$ cat src/rtl/addr8u_tmr_sched.sv
// addr8u_tmr_sched: time-redundancy scheduler for a shared 8-bit adder.
// Normal pass, swapped pass, and a third pass with a 2-of-3 vote on mismatch.
module addr8u_tmr_sched #(
  parameter int SETTLE = 1,
  parameter int CNT_W  = 8
) (
  input  logic             clk,
  input  logic             rst,
  input  logic             in_valid,
  output logic             in_ready,
  input  logic [7:0]       in_a,
  input  logic [7:0]       in_b,
  output logic [7:0]       add_a,
  output logic [7:0]       add_b,
  input  logic [8:0]       add_o,
  output logic             out_valid,
  input  logic             out_ready,
  output logic [8:0]       out_sum,
  output logic             out_corr,
  output logic             out_err,
  output logic [CNT_W-1:0] corr_cnt,
  output logic [CNT_W-1:0] err_cnt
);

  typedef enum logic [2:0] {
    IDLE, P1, P2, P3, OUT
  } state_t;

  localparam logic [3:0]       CNT_LD  = 4'(SETTLE - 1);
  localparam logic [CNT_W-1:0] CNT_MAX = '1;

  state_t           state_q, state_d;
  logic [3:0]       cnt_q, cnt_d;
  logic [7:0]       a_q, a_d, b_q, b_d;
  logic [8:0]       r1_q, r1_d, r2_q, r2_d;
  logic [7:0]       add_a_q, add_a_d, add_b_q, add_b_d;
  logic             in_ready_q, in_ready_d;
  logic             out_valid_q, out_valid_d;
  logic [8:0]       sum_q, sum_d;
  logic             corr_q, corr_d, err_q, err_d;
  logic [CNT_W-1:0] corr_cnt_q, corr_cnt_d;
  logic [CNT_W-1:0] err_cnt_q, err_cnt_d;
  logic             last;

  // Pass sequencing, vote, and registered adder/handshake outputs.
  always_comb begin
    state_d    = state_q;
    cnt_d      = cnt_q;
    a_d        = a_q;
    b_d        = b_q;
    r1_d       = r1_q;
    r2_d       = r2_q;
    sum_d      = sum_q;
    corr_d     = corr_q;
    err_d      = err_q;
    corr_cnt_d = corr_cnt_q;
    err_cnt_d  = err_cnt_q;
    last       = (cnt_q == 4'd0);
    unique case (state_q)
      IDLE: begin
        if (in_valid) begin
          a_d     = in_a;
          b_d     = in_b;
          cnt_d   = CNT_LD;
          state_d = P1;
        end
      end
      P1: begin
        if (last) begin
          r1_d    = add_o;
          cnt_d   = CNT_LD;
          state_d = P2;
        end else begin
          cnt_d = cnt_q - 4'd1;
        end
      end
      P2: begin
        if (last) begin
          r2_d = add_o;
          if (add_o == r1_q) begin
            sum_d   = r1_q;
            corr_d  = 1'b0;
            err_d   = 1'b0;
            state_d = OUT;
          end else begin
            cnt_d   = CNT_LD;
            state_d = P3;
          end
        end else begin
          cnt_d = cnt_q - 4'd1;
        end
      end
      P3: begin
        if (last) begin
          state_d = OUT;
          if (add_o == r1_q || add_o == r2_q) begin
            sum_d  = (add_o == r1_q) ? r1_q : r2_q;
            corr_d = 1'b1;
            err_d  = 1'b0;
            if (corr_cnt_q != CNT_MAX)
              corr_cnt_d = corr_cnt_q + 1'b1;
          end else begin
            sum_d  = r1_q;
            corr_d = 1'b0;
            err_d  = 1'b1;
            if (err_cnt_q != CNT_MAX)
              err_cnt_d = err_cnt_q + 1'b1;
          end
        end else begin
          cnt_d = cnt_q - 4'd1;
        end
      end
      OUT: begin
        if (out_ready) begin
          corr_d  = 1'b0;
          err_d   = 1'b0;
          state_d = IDLE;
        end
      end
      default: state_d = IDLE;
    endcase
    in_ready_d  = (state_d == IDLE);
    out_valid_d = (state_d == OUT);
    add_a_d     = 8'd0;
    add_b_d     = 8'd0;
    if (state_d == P1 || state_d == P3) begin
      add_a_d = a_d;
      add_b_d = b_d;
    end else if (state_d == P2) begin
      add_a_d = b_d;
      add_b_d = a_d;
    end
  end

  // State and output registers with synchronous reset.
  always_ff @(posedge clk) begin
    if (rst) begin
      state_q     <= IDLE;
      cnt_q       <= 4'd0;
      a_q         <= 8'd0;
      b_q         <= 8'd0;
      r1_q        <= 9'd0;
      r2_q        <= 9'd0;
      add_a_q     <= 8'd0;
      add_b_q     <= 8'd0;
      in_ready_q  <= 1'b1;
      out_valid_q <= 1'b0;
      sum_q       <= 9'd0;
      corr_q      <= 1'b0;
      err_q       <= 1'b0;
      corr_cnt_q  <= '0;
      err_cnt_q   <= '0;
    end else begin
      state_q     <= state_d;
      cnt_q       <= cnt_d;
      a_q         <= a_d;
      b_q         <= b_d;
      r1_q        <= r1_d;
      r2_q        <= r2_d;
      add_a_q     <= add_a_d;
      add_b_q     <= add_b_d;
      in_ready_q  <= in_ready_d;
      out_valid_q <= out_valid_d;
      sum_q       <= sum_d;
      corr_q      <= corr_d;
      err_q       <= err_d;
      corr_cnt_q  <= corr_cnt_d;
      err_cnt_q   <= err_cnt_d;
    end
  end

  assign in_ready  = in_ready_q;
  assign out_valid = out_valid_q;
  assign add_a     = add_a_q;
  assign add_b     = add_b_q;
  assign out_sum   = sum_q;
  assign out_corr  = corr_q;
  assign out_err   = err_q;
  assign corr_cnt  = corr_cnt_q;
  assign err_cnt   = err_cnt_q;

endmodule

$ cat config.mk
export PLATFORM = ihp-sg13g2
export DESIGN_NAME = addr8u_tmr_sched
export DESIGN_NICKNAME = d
export VERILOG_FILES = /design/src/rtl/addr8u_tmr_sched.sv
export SDC_FILE = /design/constraint.sdc
export NUM_CORES = 1
export LEC_CHECK = 0
export BUFFER_PORTS_ARGS = -buffer_cell sg13g2_buf_2
export CAP_MARGIN = 20
export CORE_AREA = 18 18 133 193
export CTS_CLUSTER_SIZE = 8
export DETAILED_ROUTE_END_ITERATION = 7
export DIE_AREA = 0 0 151 211
export HOLD_SLACK_MARGIN = 0.08
export RECOVER_POWER = 100
export SLEW_MARGIN = 40
export SYNTH_ARGS = -nofsm -noshare
export SYNTH_HDL_FRONTEND = slang
export SYNTH_SLANG_ARGS = --single-unit
export TNS_END_PERCENT = 50
$ cat constraint.sdc
create_clock -name clk -period 2.2 [get_ports clk]
set_clock_uncertainty 0.2 [all_clocks]
set_input_delay 0.55 -clock clk [delete_from_list [all_inputs] [get_ports clk]]
set_output_delay 0.55 -clock clk [all_outputs]
set_load 0.005 [all_outputs]
==> results of run 1 <==
[power by group]
group          switching (W)  internal (W)
Clock               0.000505       0.00110
Combinational       0.000197      0.000160
Sequential         0.0000316       0.00223
[path summary, 6_finish.rpt]
| check | startpoint | end | slack (ns) | depth (start not counted) |
|---|---|---|---|---|
| setup / recovery | add_o[5] | out_sum[8]$_SDFFE_PP0P_ | 0.22 | 11 |
| hold / removal | cnt_q[3]$_SDFFE_PP0P_ | cnt_q[3]$_SDFFE_PP0P_ | 0.11 | 2 |
| setup reg to reg | r1_q[5]$_SDFFE_PP0P_ | out_sum[8]$_SDFFE_PP0P_ | 0.38 | 10 |
| hold reg to reg | cnt_q[3]$_SDFFE_PP0P_ | cnt_q[3]$_SDFFE_PP0P_ | 0.11 | 2 |
[placed cells by master (no fill, tap or decap), types with 2 or more instances in the layout]
master / Yosys / final
sg13g2_nor2_1: 15 / 15
sg13g2_nand3_1: 13 / 13
sg13g2_buf_8: 2 / 3
sg13g2_or3_1: 6 / 6
sg13g2_buf_2: 10 / 31
sg13g2_dfrbpq_1: 85 / 85
sg13g2_buf_1: 11 / 81
sg13g2_tiehi: 1 / 85
sg13g2_buf_16: 0 / 16
sg13g2_nand2_1: 42 / 42
sg13g2_nor3_1: 7 / 7
sg13g2_and2_1: 24 / 24
sg13g2_a221oi_1: 4 / 4
sg13g2_o21ai_1: 18 / 18
sg13g2_nand3b_1: 3 / 3
sg13g2_a21o_1: 23 / 23
sg13g2_nor4_1: 2 / 3
sg13g2_nor4_2: 3 / 2
sg13g2_mux2_1: 26 / 26
sg13g2_nor2b_1: 20 / 20
sg13g2_xor2_1: 14 / 14
sg13g2_inv_1: 40 / 51
sg13g2_xnor2_1: 6 / 6
sg13g2_nand4_1: 9 / 9
sg13g2_a21oi_1: 48 / 48
[cell families after synthesis]
family / synth area share, %
AOI/OAI and AO/OA: 12.5
xor gates and xnor gates: 3.75
buffers and inverters: 6.57
DFF: 53.8
muxes: 6.10
other: 0.0938
and+or+nand+nor: 17.2
[routing by layer]
metal | wire length, µm | GRT usage [%] | vias up
Metal5 | 0 | 0 | -
Metal4 | 447 | 0.0832 | 0
Metal3 | 5640 | 8.91 | 58
Metal2 | 8090 | 16.9 | 1461
Metal1 | - | - | 1844
[worst max-delay path: cells and delay by family]
kind	cells	cell delay [ns]
XOR/XNOR	1	0.12
AO/OA/AOI/OAI	3	0.25
AND/OR/NAND/NOR	2	0.33
buffers and inverters	5	0.68
[area by class of cell]
class / count / area, µm² / area share (%)
Sequential cell: 85 / 4160 / 42.6
Multi-Input combinational cell: 287 / 3050 / 31.2
Clock buffer: 17 / 749 / 7.67
Timing Repair Buffer: 114 / 916 / 9.38
Tie cell: 85 / 617 / 6.31
Clock inverter: 11 / 59.9 / 0.613
Inverter: 40 / 218 / 2.23
[stage by stage]
step	power [W]	TNS, ns	util (%)
5_1_grt	0.00437	0	49.0
2_1_floorplan	0.00253	0	-
6_report	0.00422	0	49.0
3_5_place_dp	0.00267	-0.215	45.8
4_1_cts	0.00430	0	49.9
3_3_place_gp	0.00266	-0.0509	45.8
[state kept, by name (all words and copies together), names as in the netlist]
register	flops
add_a	8
add_b	8
err_cnt	8
in_ready	1
r1_q	9
out_corr	1
out_sum	9
corr_cnt	8
cnt_q	4
state_q	3
b_q	8
a_q	8
r2_q	9
out_err	1
==> metrics.yaml, run 1 <==
placement_rows: 46
power.density_cell_area_mw_per_mm2: 432
chip_height_um: 211
die_w_um: 151
ctsHoldBuffers: 0
skew_pair_late_insertion_delay_ns: 0.29
grt.total_usage_pct: 6.30
status: "complete, but fails checks"
critical_path_cell_list: "buf_1 > xor2_1 > nor4_1 > buf_1 > nand4_1 > buf_1 > o21ai_1 > buf_1 > buf_2 > o21ai_1 > a21oi_1"
power.ir.vdd_worst_mv: 4.17
number_of_h_tree_levels: 4
ys_seq_area_share_pct: 53.8
report.final.hold_viol_count: 0
yosys_warnings: 1
netlist_instances: 441
synthesis.area_per_instance_um2: 17.5
path_max_fanout: 8
initial_utilization_pct: 38.8
cellLeakagePower_nw: 683
pre_cts_ws_ns: -0.0508
worst_ep_required_time_ns: 2.16
ioPinCount: 74
coreArea_mm2: 0.0199
cp.arrival_ns: 1.94
drive_gt1_share_pct: 8.45
highest_clock_rate_ghz: 0.505
finished_cell_area_mm2: 0.00977
max_slew.worst_pin.slew_ns: 0.331
tapCellCount: 0
worst-setup-path-type: "in -> reg"
number_of_max_slew_violations_in_the_final_report: 0
drt_pre_antenna_iters: 4
cts-buffers-inserted: 17
cts_max_path_buffers: 2
synth_largest_area_cell: "sg13g2_dfrbpq_1"
timing.final.setup_violations: 0
n_antenna_cell: 0
global_route.overflow_total: 0
crit_path_end_kind: "flip-flop"
hp-class: "reg -> reg"
slew_headroom_pct: 86.8
grt_setup_unrepaired: "false"
tritoncts: "built"
fin_worst_hold_slack_ns: 0.110
port_buffers: 73
cts_sinks: 85
failed_checks: "max-fanout violations"
cts_setup_buffers: 0
clockRootBuffer: "sg13g2_buf_8"
cp-start-kind: "input port"
dieArea_mm2: 0.0319
drt-vias-per-instance: 5.26
grt_max_degree: 17
post_cts_resized: 0
num_vias: 3363
area.growth.synth_to_final_pct: 26.3
detail_route.wl_per_cell_um: 22.2
finalWeightedCongestion: 0.515
routed_wirelength_mm: 14.2
synth_area_mm2: 0.00774
path_common_cell: "sg13g2_buf_1"
area_after_dpl_mm2: 0.00914
postRouteAntennaNets: 0
yosys.cell_count.top_type: "sg13g2_dfrbpq_1"
first_global_vias: 3471
final_nets: 659
cts.clk_slew.worst_paths_ns: 0.03
fin_crit_ns: 1.98
finalNonFillerCells: 639
grt_antenna_before_repair: 0
drv_fanout: 1
synth.area.top_cells: "sg13g2_dfrbpq_1 (54%), sg13g2_mux2_1 (6.1%), sg13g2_a21oi_1 (5.6%)"
synth_cell_types: 29
final.fill_count: 1182
hpwl_mm: 11.3
top_ff_cell_synth: "sg13g2_dfrbpq_1"
finalCritPeriodShare_pct: 90.0
post-route-drc-count: 0
postSynthRegisterBits: 85
grt_pass1_wl_mm: 22.6
crit_slowest_cell: "sg13g2_buf_1"
place.detailed.instances: 611
slowest_delay_ns: 0.19
synth_top_cells_by_count: "sg13g2_dfrbpq_1 (85), sg13g2_a21oi_1 (48), sg13g2_nand2_1 (42)"
final_critical_path_setup_slack_ns: 0.221
initialDrtViolationCount: 208
maxCapViolCount: 0
synth.top_cell.area_share_pct: 53.8
No activity file was read; power rests on OpenSTA's default activity.
==> inputs of run 2 (changes only) <==
CORE_AREA = 18 18 141 205   (was 18 18 133 193)
DIE_AREA = 0 0 159 223   (was 0 0 151 211)
==> run 2 against run 1 <==
  * The flow still finishes with violations (max-fanout violations)
  * Register-to-register slack hardly changed
  * Power is 0.16% lower
  * Clock power is essentially flat
  * Largest cell class unchanged
  * Non-clock buffer count decreased by 5
  * Via count is 2.1% lower
  * Largest power group unchanged
  * Hold slack got worse by 0.013 ns
  * Critical endpoint is now corr_cnt[2]$_SDFFE_PP0P_
==> metrics.yaml, run 2 (synthesis results as in run 1) <==
status: "complete, but fails checks"
failed_checks: "max-fanout violations"
die_w_um: 159  # +5.3%
area.growth.synth_to_final_pct: 25.6
cts_setup_buffers: 0  # unchanged
timing.final.setup_violations: 0  # unchanged
clockRootBuffer: "sg13g2_buf_8"
ctsHoldBuffers: 0  # unchanged
drt-vias-per-instance: 5.19  # -1.4%
fin_worst_hold_slack_ns: 0.0968  # -0.0134 ns
fin_crit_ns: 1.95  # -0.0343 ns
global_route.overflow_total: 0  # unchanged
cts.clk_slew.worst_paths_ns: 0.03  # about the same
grt.total_usage_pct: 5.85  # -0.45 points
path_max_fanout: 8  # unchanged
finalCritPeriodShare_pct: 88.4  # -1.6 points
crit_path_end_kind: "flip-flop"
hpwl_mm: 11.5  # +2.2%
crit_slowest_cell: "sg13g2_nand4_1"
skew_pair_late_insertion_delay_ns: 0.30  # about the same
number_of_h_tree_levels: 4  # unchanged
n_antenna_cell: 0  # unchanged
multi_input_area_mm2: 0.00305  # unchanged
critical_path_cell_list: "buf_1 > xor2_1 > nor4_1 > nand4_1 > buf_1 > a221oi_1 > buf_2 > buf_1 > nand3_1 > a21oi_1"
detail_route.wl_per_cell_um: 22.4  # +1.1%
chip_height_um: 223  # +5.7%
layout.area.seq_mm2: 0.00416  # unchanged
crit_buf_inv: 4  # -1
maxCapViolCount: 0  # unchanged
post_cts_resized: 0  # unchanged
power.density_cell_area_mw_per_mm2: 434  # +0.38%
power.ir.vdd_worst_mv: 4.82  # +15%
cp-start-kind: "input port"
first_global_vias: 3554  # +2.4%
postRouteAntennaNets: 0  # unchanged
ioPinCount: 74  # unchanged
timing.setup.tns_ns: 0  # unchanged
worstHoldPathCells: 2  # unchanged
drive_gt1_share_pct: 8.36  # -0.091 points
hp-class: "reg -> reg"
initialDrtViolationCount: 136  # -35%
max_slew.worst_pin.slew_ns: 0.381  # +0.0497 ns
cts_sinks: 85  # unchanged
final_cell_mix: "sg13g2_dfrbpq_1 (85), sg13g2_tiehi (85), sg13g2_buf_1 (77)"
tritoncts: "built"
grt_pass1_wl_mm: 23.1  # +2.2%
finalWeightedCongestion: 0.518  # +0.56%
worst-setup-path-type: "in -> reg"
cp.arrival_ns: 1.91  # -0.03 ns
cts_max_path_buffers: 2  # unchanged
initial_utilization_pct: 34.1  # -4.7 points
grt_max_degree: 17  # unchanged
dieArea_mm2: 0.0355  # +11%
number_of_max_slew_violations_in_the_final_report: 0  # unchanged
worst_path_dominant_cell_family: "buffers and inverters"
cts-buffers-inserted: 17  # unchanged
grt_antenna_before_repair: 0  # unchanged
final.fill_count: 1391  # +18%
worst_ep_required_time_ns: 2.17  # about the same
routed_wirelength_mm: 14.2  # +0.35%
cellLeakagePower_nw: 856  # +25%
highest_clock_rate_ghz: 0.514  # +1.8%
ff2ff_path_depth: 7  # -3
num_vias: 3291  # -2.1%
report.final.hold_viol_count: 0  # unchanged
path_common_cell: "sg13g2_buf_1"
drv_fanout: 1  # unchanged
port_buffers: 73  # unchanged
final_nets: 654  # -0.76%
drt_pre_antenna_iters: 4  # unchanged
placement_rows: 49  # +6.5%
crit_cells: 10  # -1
coreArea_mm2: 0.0227  # +14%
grt_setup_unrepaired: "false"
slowest_delay_ns: 0.21  # +0.02 ns
slew_headroom_pct: 84.8  # -2.0 points
post-route-drc-count: 0  # unchanged
tapCellCount: 0  # unchanged
[run 2: where the power goes]
group          switching [W]  internal [W]  total (W)
clock network       0.000497       0.00110    0.00160
logic               0.000197      0.000159   0.000356
registers          0.0000329       0.00223    0.00226
[run 2: metrics by stage]
| stage | worst slack, ns | cell area, µm² | utilization [%] | power (W) | cells |
|---|---|---|---|---|---|
| 5_1_grt | 0.127 | 9720 | 42.9 | 0.00437 | 634 |
| 2_1_floorplan | 0.313 | 8350 | - | 0.00253 | 525 |
| 4_1_cts | 0.327 | 9840 | 43.4 | 0.00428 | 634 |
| 3_5_place_dp | -0.00177 | 9030 | 39.8 | 0.00266 | 606 |
| 3_3_place_gp | 0.0171 | 9030 | 39.8 | 0.00265 | 606 |
| 6_report | 0.255 | 9720 | 42.9 | 0.00421 | 634 |
[run 2: cell type report]
class	instances	area share [%]
repair buffers	109	8.89
multi-input cells	287	31.4
inverters	40	2.24
clock buffers	17	7.71
flip-flops and latches	85	42.8
tie cells	85	6.35
clock inverters	11	0.616
[run 2: worst paths after layout]
kind | start | endpoint | slack, ns
max | add_o[0] | corr_cnt[2]$_SDFFE_PP0P_ | 0.25
max reg2reg | state_q[0]$_SDFF_PP0_ | err_cnt[2]$_SDFFE_PP0P_ | 0.38
min reg2reg | cnt_q[3]$_SDFFE_PP0P_ | cnt_q[3]$_SDFFE_PP0P_ | 0.1
min | cnt_q[3]$_SDFFE_PP0P_ | cnt_q[3]$_SDFFE_PP0P_ | 0.1
[run 2: layer usage]
layer	global-route usage (%)	vias to the layer above	routed length [µm]
Metal3	8.49	30	5940
Metal1	-	1835	-
Metal5	0	-	0
Metal2	15.6	1426	8050
Metal4	0.327	0	241
[run 2: worst min-delay path: stages, from the launching register on]
cell and delay, ns:
sg13g2_dfrbpq_1 0.19, sg13g2_nand2_1 0.04, sg13g2_a21oi_1 0.03
==> inputs of run 3 (changes only) <==
CTS_BUF_LIST = sg13g2_buf_16   (was default)
GPL_TIMING_DRIVEN = 0   (was default)
clock period = 2.5 ns   (was 2.2 ns; I/O delays follow)
==> run 3 against run 2 <==
  * First-iteration DRC count is 5.1% higher
  * Clock power is 10% lower
  * Register-to-register slack worse by 0.03 ns
  * Power is 10% lower
  * Setup slack worse by 0.12 ns
  * Routed wire length is 14% higher
  * Die area stayed put
  * Largest cell class unchanged
  * Flip-flop and latch count stayed put
  * The run still ends with max-fanout violations unresolved
  * Non-clock buffer count is 13 higher
  * Hold slack better by 0.00089 ns
==> metrics.yaml, run 3 (synthesis results as in run 1) <==
status: "complete, but fails checks"
failed_checks: "max-fanout violations"
coreArea_mm2: 0.0227  # unchanged
detail_route.wl_per_cell_um: 25.0  # +11%
placement_rows: 49  # unchanged
ff2ff_path_depth: 10  # +3
worstHoldPathCells: 2  # unchanged
timing.final.setup_violations: 0  # unchanged
crit_buf_inv: 6  # +2
fin_worst_hold_slack_ns: 0.0977  # +0.000887 ns
drive_gt1_share_pct: 8.66  # +0.30 points
critical_path_cell_list: "buf_2 > xor2_1 > nor4_2 > nand4_1 > buf_1 > buf_1 > o21ai_1 > buf_1 > buf_8 > buf_1 > nand4_1 > a21oi_1"
cp.arrival_ns: 2.26  # +0.35 ns
grt_setup_unrepaired: "false"
power.ir.vdd_worst_mv: 7.24  # +50%
cts_sinks: 85  # unchanged
slew_headroom_pct: 86.9  # +2.1 points
layout.cells.most_common: "sg13g2_buf_1"
drt-vias-per-instance: 5.47  # +5.4%
clockRootBuffer: "sg13g2_buf_16"
finalNonFillerCells: 647  # +2.1%
min_to: "cnt_q[3]$_SDFFE_PP0P_"
initial_utilization_pct: 34.1  # unchanged
path_common_cell: "sg13g2_buf_1"
area.growth.synth_to_final_pct: 27.8
drv_fanout: 1  # unchanged
gr_layer_usage_metal2_pct: 18.4  # +2.8 points
post-route-drc-count: 0  # unchanged
cts.clk_slew.worst_paths_ns: 0.02  # about the same
highest_clock_rate_ghz: 0.423
num_vias: 3540  # +7.6%
dieArea_mm2: 0.0355  # unchanged
place.detailed.instances: 619  # +2.1%
maxCapViolCount: 0  # unchanged
crit_slowest_cell: "sg13g2_buf_1"
path_max_fanout: 8  # unchanged
grt_pass1_wl_mm: 25.4  # +10%
crit_cells: 12  # +2
cts-buffers-inserted: 17  # unchanged
final_nets: 667  # +2.0%
power.density_cell_area_mw_per_mm2: 382  # -12%
ioPinCount: 74  # unchanged
hp-class: "reg -> reg"
r2r_start: "cnt_q[0]$_SDFFE_PP0P_"
worst_path_dominant_cell_family: "buffers and inverters"
die_w_um: 159  # unchanged
hpwl_mm: 12.9  # +12%
globalRoutemetal4Util_pct: 0.183  # -0.14 points
grt_antenna_before_repair: 0  # unchanged
worst-setup-path-type: "in -> reg"
number_of_h_tree_levels: 4  # unchanged
chip_height_um: 223  # unchanged
port_buffers: 72  # -1.4%
worst_ep_required_time_ns: 2.39  # +0.22 ns
crit_path_end_kind: "flip-flop"
postRouteAntennaNets: 0  # unchanged
use_metal3_pct: 8.98  # +0.48 points
cellLeakagePower_nw: 842  # -1.7%
drt_pre_antenna_iters: 4  # unchanged
routed_wirelength_mm: 16.2  # +14%
crit-reg2reg-capture: "out_corr$_SDFFE_PP0P_"
first_global_vias: 3598  # +1.2%
report.final.hold_viol_count: 0  # unchanged
skew_pair_late_insertion_delay_ns: 0.22  # -0.08 ns
slowest_delay_ns: 0.21  # about the same
finalWeightedCongestion: 0.520  # +0.46%
cts_setup_buffers: 0  # unchanged
cp-start-kind: "input port"
initialDrtViolationCount: 143  # +5.1%
number_of_max_slew_violations_in_the_final_report: 0  # unchanged
r2r_setup_slack_ns: 0.35  # -0.03 ns
grt.total_usage_pct: 6.55  # +0.70 points
finalCritPeriodShare_pct: 94.5
hp-start: "cnt_q[3]$_SDFFE_PP0P_"
grt_max_degree: 17  # unchanged
top_usage_layer: "Metal2"
fin_crit_ns: 2.36
n_antenna_cell: 0  # unchanged
cts_max_path_buffers: 2  # unchanged
global_route.overflow_total: 0  # unchanged
timing.setup.tns_ns: 0  # unchanged
final_cell_mix: "sg13g2_buf_1 (87), sg13g2_dfrbpq_1 (85), sg13g2_tiehi (85)"
tritoncts: "built"
max_slew.worst_pin.slew_ns: 0.327  # -0.0536 ns
tapCellCount: 0  # unchanged
## run 3: changes by cell type in the layout (fill, tap and decap cells not counted), sizes merged
cell         before  now
buf             126  138
dlygate4sd2       0    1
## run 3: how the worst max path moves through the flow
stage	start	end
floorplan	add_o[0]	add_a[6]$_SDFF_PP0_
finish	add_o[0]	out_corr$_SDFFE_PP0P_
detailed placement	add_o[0]	add_a[0]$_SDFF_PP0_
CTS	add_o[0]	add_a[0]$_SDFF_PP0_
global route	add_o[0]	add_a[0]$_SDFF_PP0_
global placement	add_o[6]	corr_cnt[1]$_SDFFE_PP0P_
## run 3: timing repair
| action | CTS | global route |
|---|---|---|
| gates resized for setup | 0 | 2 |
| hold buffers | 0 | 0 |
| endpoints found under the setup margin | 0 | 7 |
## run 3: layer usage
| metal | share of wire (%) | vias to the layer above | routed length [µm] |
|---|---|---|---|
| Metal5 | 0 | - | 0 |
| Metal1 | - | 1875 | - |
| Metal4 | 2.3 | 0 | 372 |
| Metal3 | 40 | 72 | 6490 |
| Metal2 | 58 | 1593 | 9300 |
## run 3: report_power, final
| group | internal (W) | switching (W) | total [W] |
|---|---|---|---|
| Sequential | 0.00196 | 0.0000254 | 0.00199 |
| Clock | 0.000993 | 0.000446 | 0.00144 |
| Combinational | 0.000154 | 0.000198 | 0.000353 |
| Total | 0.00311 | 0.000670 | 0.00378 |
## run 3: worst register-to-register path: cells and delay by family (launching register included)
| kind | cells | stage delay [ns] |
|---|---|---|
| flops | 1 | 0.21 |
| buf+inv | 5 | 0.79 |
| compound gates | 2 | 0.23 |
| simple gates | 3 | 0.61 |
## run 3: per-stage QoR
step / power [W] / instance area, µm² / util, % / setup slack (ns)
6_report: 0.00378 / 9890 / 43.6 / 0.136
5_1_grt: 0.00390 / 9890 / 43.6 / 0.0414
4_1_cts: 0.00381 / 9990 / 44.1 / 0.0363
3_5_place_dp: 0.00236 / 9160 / 40.4 / -0.205
3_3_place_gp: 0.00233 / 9000 / 39.7 / 0.137
2_1_floorplan: 0.00222 / 8350 / - / 0.538
## run 3: layout make-up
class                   count  area, µm²
flip-flops and latches     85       4160
clock inverters            11       59.9
multi-input cells         287       3060
inverters                  40        218
plain buffers              28        267
fillers                  1417      12800
repair buffers             94        733
tie cells                  85        617
clock buffers              17        771
